--- config.mk ---
export PLATFORM = ihp-sg13g2
export DESIGN_NAME = alu_result_queue
export DESIGN_NICKNAME = d
export VERILOG_FILES = /design/src/rtl/alu_result_queue.sv
export SDC_FILE = /design/constraint.sdc
export NUM_CORES = 1
export LEC_CHECK = 0
export ABC_CLOCK_PERIOD_IN_PS = 2500
export BUFFER_PORTS_ARGS = -buffer_cell sg13g2_buf_2
export CAP_MARGIN = 20
export CORE_MARGIN = 17
export CORE_UTILIZATION = 45
export CTS_CLUSTER_DIAMETER = 50
export DETAILED_ROUTE_END_ITERATION = 8
export HOLD_SLACK_MARGIN = 0.08
export PLACE_DENSITY = 0.74
export SETUP_SLACK_MARGIN = 0.3
export SLEW_MARGIN = 20
export SYNTH_ARGS = -nofsm -noshare
export SYNTH_HDL_FRONTEND = slang
export SYNTH_SLANG_ARGS = --single-unit
--- constraint.sdc ---
create_clock -name clk -period 2.5 [get_ports clk]
set_clock_uncertainty 0.2 [all_clocks]
set_input_delay 0.125 -clock clk [delete_from_list [all_inputs] [get_ports clk]]
set_output_delay 0.125 -clock clk [all_outputs]
set_load 0.1 [all_outputs]
--- src/rtl/alu_result_queue.sv ---
`default_nettype none
// ============================================================================
// Module   : alu_result_queue
// Purpose  : In-order result FIFO behind the datapath ALU. Buffers results
//            and their {v,n,z} flags between two valid/ready handshakes and
//            maintains the architectural status flags and a sticky overflow
//            bit, both updated as entries retire.
// Revision : 1.0 - initial release
// ============================================================================
module alu_result_queue #(
  parameter int BW    = 16,
  parameter int DEPTH = 4
) (
  input  logic                       clk,
  input  logic                       rst_n,
  input  logic                       in_valid,
  output logic                       in_ready,
  input  logic [BW-1:0]              in_result,
  input  logic [2:0]                 in_flags,
  input  logic                       in_flags_en,
  output logic                       out_valid,
  input  logic                       out_ready,
  output logic [BW-1:0]              out_result,
  output logic [2:0]                 out_flags,
  output logic [2:0]                 status_flags,
  output logic                       sticky_ovf,
  input  logic                       clr_sticky,
  output logic [$clog2(DEPTH):0]     count
);

  localparam int AW = $clog2(DEPTH);
  localparam int EW = BW + 4;
  localparam logic [AW:0] FULL_COUNT = (AW+1)'(DEPTH);

  // Entry layout: {result, v, n, z, flags_en}
  logic [EW-1:0] mem [DEPTH];
  logic [AW-1:0] wptr;
  logic [AW-1:0] rptr;

  logic          push;
  logic          pop;
  logic [EW-1:0] head;
  logic          head_en;
  logic          head_v;
  logic          retire_ovf;

  // Handshake qualifiers come only from registered occupancy, so out_ready
  // never reaches in_ready combinationally.
  assign in_ready   = (count != FULL_COUNT);
  assign out_valid  = (count != '0);
  assign push       = in_valid & in_ready;
  assign pop        = out_valid & out_ready;

  assign head       = mem[rptr];
  assign head_en    = head[0];
  assign head_v     = head[3];
  assign retire_ovf = pop & head_en & head_v;

  assign out_result = out_valid ? head[EW-1:4] : '0;
  assign out_flags  = out_valid ? head[3:1]    : 3'b000;

  // Storage write; contents need no reset since occupancy gates visibility.
  always_ff @(posedge clk) begin
    if (rst_n && push) begin
      mem[wptr] <= {in_result, in_flags, in_flags_en};
    end
  end

  // Pointers, occupancy and retire-side architectural state.
  always_ff @(posedge clk) begin
    if (!rst_n) begin
      wptr         <= '0;
      rptr         <= '0;
      count        <= '0;
      status_flags <= 3'b000;
      sticky_ovf   <= 1'b0;
    end else begin
      if (push) wptr <= wptr + 1'b1;
      if (pop)  rptr <= rptr + 1'b1;

      case ({push, pop})
        2'b10:   count <= count + 1'b1;
        2'b01:   count <= count - 1'b1;
        default: count <= count;
      endcase

      if (pop && head_en) begin
        status_flags <= head[3:1];
      end

      // An overflow retiring this cycle outranks a clear request.
      if (retire_ovf) begin
        sticky_ovf <= 1'b1;
      end else if (clr_sticky) begin
        sticky_ovf <= 1'b0;
      end
    end
  end

endmodule
`default_nettype wire
==> metrics, run 1 <==
clk root buf=buf_4; filler cell count=831; Worst Tran Pin Value=0.449 ns; routed wire length=12.8 mm; Synth Register Bits=93; violated checks=max-fanout violations; Worst path max stage delay=0.40 ns; mapped cell area=7790 µm²; crit path launch type=register; main area contributors after synthesis=dfrbpq_1 (59%), mux2_1 (19%), mux4_1 (9.8%), and2_1 (2.3%), buf_8 (2.1%); clk sinks=93; syn avg cell area=27.1 µm²; Post-Route Utilization=57.4%; Tcrit/Tclk final=78.3%; CTS tree=done; vias in the first global route=2957; Inserted Clock Buffers=17; Synth top area share=58.5%; critical path cell sequence=buf_1, or3_1, buf_1, nand3_1, or2_1, o21ai_1, dlygate4sd3_1; Final #Nets=507; achievable frequency=0.511 GHz; remaining global-route overflow=0; Final Critical Period=1.96 ns; Hold Slack=0.0904 ns; Port Buffers=52; Placed Cells=436; H-Tree Depth=4; Std-Cell Rows=34; RePlAce Congestion=0.485; First DRT Iteration DRCs=126; RSZ-0062 raised after global routing=no; Hold Crit Class=reg -> reg; Die Y=166 µm; fraction of layout cells with a size suffix above 1=15.1%; DIE AREA=27400 µm²; die width=166 µm; Final Max Tran Viols=0; worst-path fanout max=8; Avg WL per Cell=26.4 µm; ys flop type=dfrbpq_1; commonest cells in the netlist=dfrbpq_1 (93), mux2_1 (83), and2_1 (20), mux4_1 (20), nand2_1 (8); Area Growth Syn to Fin=24.0%; Worst path slowest cell=dlygate4sd3_1; post-DP HPWL=9.69 mm; Via Count=2622; Worst Path Arrival=1.97 ns; Slew headroom=82.1%; Syn Inst Count=287; I/O Pins=53; post-synth top area cell=dfrbpq_1; Tapcell Cnt=0; largest net degree at the start of global routing=17; most frequent cell after synthesis=dfrbpq_1; first-pass GRT wire length=19.9 mm; Starting Density=46.2%; Pre-antenna DRT Iters=4; Placeable Area=16800 µm²; insertion delay to the later sink of the worst-skew pair=0.33 ns; crit-path most repeated cell=buf_1; Antenna Cells=0; max-fanout violation count=1; DR vias/cell=5.43; post-cts resize count=0; Worst Setup Path Type=reg -> reg; clock-pin slew on the worst setup and hold paths=0.04 ns; maxcap violations=0; CP required=2.52 ns; final setup TNS=0 ns; YS warnings=1; Clk pwr share=20.0%; register share of total power=62.0%; leakage=519 nW; worst vdd ir=3.77 mV; status=finished, violations left; gr usage total=6.70%; DRT antenna net count=0; post-CTS setup buffer count=0; pwr dens=435 nW/µm²; DRC Markers=0; Clock Path Buffers=2; Final Setup Violations=0; NetSw=866 µW; CTS Hold Bufs=27; CP endpoint kind=register; Sw Share=20.6%; Cell Int Power=3.33 mW; initial antenna violation count=0; final hold vios=0; Final Non-Filler Cells=483; sequential area share after synthesis=58.5%; Yosys cell types=27; Comb pwr share=18.0%
-- cell usage in the layout (no fill, tap or decap), drive strengths merged --
cell	netlist	final
or3	1	1
nor2b	3	3
nor4	1	1
buf	17	91
a22oi	1	1
dlygate4sd3	0	27
nand4	1	1
nor3	3	3
tiehi	1	93
o21ai	6	6
nor2	7	7
or2	1	1
inv	5	8
a21oi	4	4
mux2	83	83
xor2	2	2
nand2b	1	1
nand2	8	8
xnor2	2	2
dfrbpq	93	93
and2	20	20
mux4	20	20
and4	1	1
nand3	6	6
-- state kept, by name (all words and copies together) (netlist names), named ones only --
name          count
mem              80
count             3
rptr              2
wptr              2
sticky_ovf        1
status_flags      3
-- cell type report --
class / instances / area, µm² / share of cell area (%)
Sequential cell: 93 / 4560 / 47.2
Multi-Input combinational cell: 171 / 2920 / 30.2
Inverter: 5 / 27.2 / 0.282
Tie cell: 93 / 675 / 6.99
Clock inverter: 3 / 16.3 / 0.169
Timing Repair Buffer: 101 / 1070 / 11.1
Clock buffer: 17 / 392 / 4.06
-- critical path, delay by kind of cell (launching register included) --
family	cells	cell delay, ns
buffers and inverters	3	0.77
and+or+nand+nor	3	0.64
DFF	1	0.18
AOI/OAI and AO/OA	1	0.05
-- metrics by stage --
stage,cell area [µm²],power (mW),worst slack [ns]
after global placement,8810,3.34,0.788
after detailed placement,8810,3.36,0.766
after CTS,9660,4.23,0.543
final,9660,4.20,0.543
after global routing,9660,4.36,0.347
after floorplan,8460,3.19,0.492
-- cell families (layout without fill, tap and decap cells) --
group | count (synthesis) | in the layout | synth area share [%]
mux | 103 | 103 | 29.1
compound gates | 11 | 11 | 1.37
other cells | 1 | 93 | 0.0932
simple gates | 53 | 53 | 6.27
xor+xnor | 4 | 4 | 0.746
flops | 93 | 93 | 58.5
buf+inv | 22 | 126 | 3.89
-- path summary, 6_finish.rpt --
check / from / end / slack (ns) / depth (start not counted)
setup / recovery: count[0]$_SDFFE_PN0P_ / sticky_ovf$_SDFFE_PN0P_ / 0.54 / 7
hold / removal: status_flags[1]$_SDFFE_PN0P_ / status_flags[1]$_SDFFE_PN0P_ / 0.09 / 2
setup reg to reg: count[0]$_SDFFE_PN0P_ / sticky_ovf$_SDFFE_PN0P_ / 0.54 / 7
hold reg to reg: status_flags[1]$_SDFFE_PN0P_ / status_flags[1]$_SDFFE_PN0P_ / 0.09 / 2
-- metal layers --
| metal | vias to the layer above | wire, µm | GRT usage (%) |
|---|---|---|---|
| Metal5 | - | 0 | 0 |
| Metal4 | 0 | 59 | 0 |
| Metal3 | 12 | 5730 | 11.0 |
| Metal2 | 1179 | 6980 | 16.4 |
| Metal1 | 1431 | - | - |
-- power by group through the flow --
stage | sequential, mW | combinational [mW] | clock (mW)
after floorplan | 2.60 | 0.591 | 0
after CTS | 2.61 | 0.762 | 0.858
after global placement | 2.62 | 0.720 | 0
after detailed placement | 2.63 | 0.730 | 0
final | 2.60 | 0.755 | 0.842
after global routing | 2.64 | 0.810 | 0.915
(Power assumes the default switching activity.)
==> inputs of run 2 (changes only) <==
--- a/config.mk
+++ b/config.mk
@@ -5,7 +5,7 @@
 export SDC_FILE = /design/constraint.sdc
 export NUM_CORES = 1
 export LEC_CHECK = 0
-export ABC_CLOCK_PERIOD_IN_PS = 2500
+export ABC_CLOCK_PERIOD_IN_PS = 1840
 export BUFFER_PORTS_ARGS = -buffer_cell sg13g2_buf_2
 export CAP_MARGIN = 20
 export CORE_MARGIN = 17
==> constraint.sdc (replaced) <==
create_clock -name clk -period 1.84 [get_ports clk]
set_clock_uncertainty 0.2 [all_clocks]
set_input_delay 0.092 -clock clk [delete_from_list [all_inputs] [get_ports clk]]
set_output_delay 0.092 -clock clk [all_outputs]
set_load 0.1 [all_outputs]
==> run 2 against run 1 <==
- the flow still finishes with violations (max-fanout violations)
- hold slack better by 0.0036 ns
- utilization is 4.1 points higher
- critical path depth is 2 lower
- first-iteration DRC count is 12% higher
- routed wire length is 5.3% higher
- flip-flop and latch count stayed put
- sequential power is 36% higher
- non-clock buffer count is 16 higher
- combinational power is 62% higher
- global-route usage is 0.23 points higher
- count of clock-buffer cells in the layout is 12 higher
- critical path type is now reg -> out
- critical endpoint is now out_flags[2]
==> metrics, run 2 (synthesized netlist as in run 1, its figures left out) <==
CP endpoint kind=output pin; Starting Density=46.2%; CP required=1.55 ns; fraction of layout cells with a size suffix above 1=20.9%; worst r2r src=count[0]$_SDFFE_PN0P_; DRT antenna net count=0; first-pass GRT wire length=20.8 mm; Via Count=2739; final hold vios=0; pwr dens=582 nW/µm²; Area Growth Syn to Fin=32.9%; clk sinks=93; Inserted Clock Buffers=17; Metal2 Wirelength=7.28 mm; Final Max Tran Viols=0; status=finished, violations left; CTS tree=done; violated checks=max-fanout violations; Final Setup Violations=0; RePlAce Congestion=0.493; max reg flops=80; DR vias/cell=5.36; Worst Setup Path Type=reg -> out; Port Buffers=52; H-Tree Depth=4; DIE AREA=27400 µm²; worst vdd ir=8.57 mV; worst-path fanout max=6; Placed Cells=437; Clk pwr share=21.0%; Placeable Area=16800 µm²; Tapcell Cnt=0; RR Endpoint=mem[3][6]$_DFFE_PP_; crit path launch type=register; clock-pin slew on the worst setup and hold paths=0.04 ns; hold path depth=2; Most flops, register=mem; Cell Int Power=4.76 mW; Die Y=166 µm; register share of total power=58.9%; Hold Crit Class=reg -> reg; Sw Share=21.0%; Worst Tran Pin Value=0.279 ns; most common cell after layout, fill and taps aside=tiehi; Final #Nets=523; leakage=492 nW; max-fanout violation count=1; vias in the first global route=3047; Pre-antenna DRT Iters=4; gr usage total=6.93%; DRC Markers=0; First DRT Iteration DRCs=141; Final Critical Period=1.53 ns; filler cell count=802; post-DP HPWL=9.57 mm; biggest regs=mem x80, count x3, status_flags x3; remaining global-route overflow=0; Hold Slack=0.0940 ns; final setup TNS=0 ns; Avg WL per Cell=26.3 µm; largest net degree at the start of global routing=17; Clock Path Buffers=2; Final Non-Filler Cells=511; Antenna Cells=0; I/O Pins=53; insertion delay to the later sink of the worst-skew pair=0.34 ns; achievable frequency=0.652 GHz; Slew headroom=88.9%; hold endpoint=status_flags[0]$_SDFFE_PN0P_; NetSw=1.26 mW; Std-Cell Rows=34; routed wire length=13.4 mm; initial antenna violation count=0; Worst Path Arrival=1.24 ns; clk root buf=buf_4; Metal3 WL=5.92 mm; Metal4 wire len=235 µm; Hold Startpoint=status_flags[0]$_SDFFE_PN0P_; RSZ-0062 raised after global routing=yes; die width=166 µm; Tcrit/Tclk final=83.3%; maxcap violations=0; Comb pwr share=20.2%; R2R depth=6; r2r setup slk=0.35 ns; most frequent cells in the layout=tiehi (93), dfrbpq_1 (88), mux2_1 (83)
-- run 2: cell count changes in the layout (fill, tap and decap cells not counted), sizes merged --
cell / change
buf: +30
dlygate4sd3: -2
-- run 2: cell type report --
type	count	area (µm²)	share of cell area, %
sequential	93	4570	44.1
multi-input combinational	171	2940	28.4
timing repair buffer	117	1640	15.9
tie	93	675	6.52
clock buffer	29	479	4.63
inverter	5	27.2	0.263
clock inverter	3	16.3	0.158
-- run 2: worst max-delay path by stage --
| stage | start | end | slack (ns) | cells after the start |
|---|---|---|---|---|
| final | register | out_flags[2] | 0.31 | 5 |
| after global routing | register | out_flags[2] | 0.24 | 5 |
| after CTS | register | out_result[0] | 0.29 | 4 |
| after detailed placement | count[0]$_SDFFE_PN0P_ | mem[3][6]$_DFFE_PP_ | 0.31 | 6 |
| after global placement | count[0]$_SDFFE_PN0P_ | mem[3][6]$_DFFE_PP_ | 0.37 | 6 |
| after floorplan | count[0]$_SDFFE_PN0P_ | out_flags[0] | 0.34 | 5 |
-- run 2: critical path: stages, from the launching register on --
cell and delay, ns:
dfrbpq_2 0.24, buf_1 0.10, buf_2 0.10, mux4_1 0.24, and2_1 0.09, buf_4 0.14
-- run 2: per-layer routing --
layer / share of wire [%] / track usage [%]
Metal5: 0 / 0
Metal4: 1.7 / 0
Metal3: 44 / 11.0
Metal2: 54 / 17.4
-- run 2: stage by stage --
step | util, % | power, mW | worst slack (ns) | area, µm²
after floorplan | - | 4.34 | 0.343 | 8480
after global placement | 52.5 | 4.54 | 0.374 | 8850
after detailed placement | 52.5 | 4.57 | 0.310 | 8850
after CTS | 59.2 | 5.92 | 0.286 | 9980
final | 61.4 | 6.02 | 0.307 | 10300
after global routing | 61.4 | 6.24 | 0.241 | 10300
-- run 2: power by group through the flow --
| stage | sequential (mW) | clock (mW) | combinational, mW |
|---|---|---|---|
| 6_report | 3.54 | 1.26 | 1.22 |
| 5_1_grt | 3.58 | 1.36 | 1.30 |
| 4_1_cts | 3.54 | 1.28 | 1.10 |
| 3_5_place_dp | 3.57 | 0 | 0.995 |
| 3_3_place_gp | 3.56 | 0 | 0.977 |
| 2_1_floorplan | 3.53 | 0 | 0.810 |
-- run 2: what timing repair did --
item | 4_1_cts | 5_1_grt
setup buffers | 7 | 10
hold buffers | 25 | 0
setup endpoints to repair | 20 | 42
gates cloned | 0 | 0
pin swaps | 1 | 3
endpoints found under the hold margin | 93 | 0
resized for setup | 35 | 33
==> inputs of run 3 (changes only) <==
--- a/config.mk
+++ b/config.mk
@@ -5,7 +5,7 @@
 export SDC_FILE = /design/constraint.sdc
 export NUM_CORES = 1
 export LEC_CHECK = 0
-export ABC_CLOCK_PERIOD_IN_PS = 1840
+export ABC_CLOCK_PERIOD_IN_PS = 1540
 export BUFFER_PORTS_ARGS = -buffer_cell sg13g2_buf_2
 export CAP_MARGIN = 20
 export CORE_MARGIN = 17
==> constraint.sdc (replaced) <==
create_clock -name clk -period 1.54 [get_ports clk]
set_clock_uncertainty 0.2 [all_clocks]
set_input_delay 0.077 -clock clk [delete_from_list [all_inputs] [get_ports clk]]
set_output_delay 0.077 -clock clk [all_outputs]
set_load 0.1 [all_outputs]
==> run 3 against run 2 <==
- the run still ends with max-fanout violations unresolved
- cell count grew 4.5%
- flip-flop and latch count is the same
- critical path depth grew 1
- routed wire length grew 4.9%
- cell area grew 11%
- register-to-register slack lost 0.20 ns
- power grew 24%
==> metrics, run 3 (synthesized netlist as in run 1, its figures left out) <==
I/O Pins=53; Area Growth Syn to Fin=46.9%; Antenna Cells=0; Final #Nets=546; CTS tree=done; most common cell after layout, fill and taps aside=tiehi; DIE AREA=27400 µm²; DRT antenna net count=0; Hold Crit Class=reg -> reg; Die Y=166 µm; worst r2r src=count[0]$_SDFFE_PN0P_; clk sinks=93; RSZ-0062 raised after global routing=yes; Final Non-Filler Cells=534; Tcrit/Tclk final=95.6%; Worst Path Arrival=1.20 ns; RePlAce Congestion=0.473; Hold Slack=0.0966 ns; most frequent cells in the layout=tiehi (93), dfrbpq_1 (88), mux2_1 (83); gr usage total=6.88%; Starting Density=46.2%; pwr dens=651 nW/µm²; Hold Startpoint=status_flags[0]$_SDFFE_PN0P_; CP required=1.26 ns; crit path launch type=register; Placeable Area=16800 µm²; violated checks=max-fanout violations; Via Count=2887; First DRT Iteration DRCs=138; biggest regs=mem x80, count x3, status_flags x3; Std-Cell Rows=34; CP Launch Point=count[0]$_SDFFE_PN0P_; Avg WL per Cell=26.4 µm; overall power=7.44 mW; initial antenna violation count=0; fraction of layout cells with a size suffix above 1=27.0%; clk root buf=buf_4; Final Critical Period=1.47 ns; Tapcell Cnt=0; Worst Setup Path Type=reg -> out; leakage=460 nW; clock-pin slew on the worst setup and hold paths=0.04 ns; Placed Cells=442; H-Tree Depth=4; largest net degree at the start of global routing=17; DR vias/cell=5.41; final hold vios=0; routed wire length=14.1 mm; vias in the first global route=3111; CP endpoint kind=output pin; Most flops, register=mem; max reg flops=80; worst-path fanout max=7; Clock Path Buffers=2; Final Setup Violations=0; achievable frequency=0.679 GHz; status=finished, violations left; maxcap violations=0; Pre-antenna DRT Iters=4; insertion delay to the later sink of the worst-skew pair=0.34 ns; max-fanout violation count=1; Final Max Tran Viols=0; Slew headroom=91.2%; Inserted Clock Buffers=17; final setup TNS=0 ns; Port Buffers=52; DRC Markers=0; die width=166 µm; post-DP HPWL=9.62 mm; first-pass GRT wire length=20.8 mm; remaining global-route overflow=0; Worst Tran Pin Value=0.221 ns; worst vdd ir=5.91 mV
==> run 3: cell type report <==
cell class              instances  area (µm²)
inverters                       5        27.2
repair buffers                140        2710
tie cells                      93         675
clock buffers                  29         479
multi-input cells             171        2970
clock inverters                 3        16.3
flip-flops and latches         93        4570
fillers                       710        5410
==> run 3: critical path: stages, from the launching register on <==
cell      delay [ns]
dfrbpq_2        0.19
buf_8           0.07
or3_1           0.18
buf_1           0.09
buf_4           0.10
and2_2          0.12
buf_16          0.10
==> run 3: worst paths after layout <==
check                                                     to  slack, ns  cells past startpoint
worst max-delay path                          out_result[15]       0.07                      6
worst min-delay path            status_flags[0]$_SDFFE_PN0P_        0.1                      2
worst max register to register          mem[0][10]$_DFFE_PP_       0.15                      8
worst min register to register  status_flags[0]$_SDFFE_PN0P_        0.1                      2
==> run 3: power breakdown <==
part	switching, mW	internal, mW
registers	0.209	4.03
clock network	0.625	0.877
logic	0.711	0.992
==> run 3: what timing repair did <==
action | CTS | global route
setup buffers | 18 | 17
pin swaps | 5 | 6
cloned | 0 | 0
setup endpoints to repair | 86 | 111
resized for setup | 51 | 27
endpoints found under the hold margin | 93 | 0
hold buffers | 25 | 0
==> run 3: metrics by stage <==
| step | setup slack (ns) | area (µm²) | util, % |
|---|---|---|---|
| floorplan | 0.117 | 8580 | - |
| global placement | 0.0924 | 9610 | 57.1 |
| detailed placement | 0.0230 | 9610 | 57.1 |
| CTS | 0.0284 | 11000 | 65.6 |
| global route | -0.0169 | 11400 | 67.9 |
| finish | 0.0678 | 11400 | 67.9 |
==> run 3: per-layer routing <==
| metal | vias up | wire, µm | GRT usage (%) |
|---|---|---|---|
| Metal5 | - | 0 | 0 |
| Metal4 | 0 | 336 | 0 |
| Metal3 | 55 | 5760 | 10.7 |
| Metal2 | 1306 | 8000 | 17.6 |
| Metal1 | 1526 | - | - |
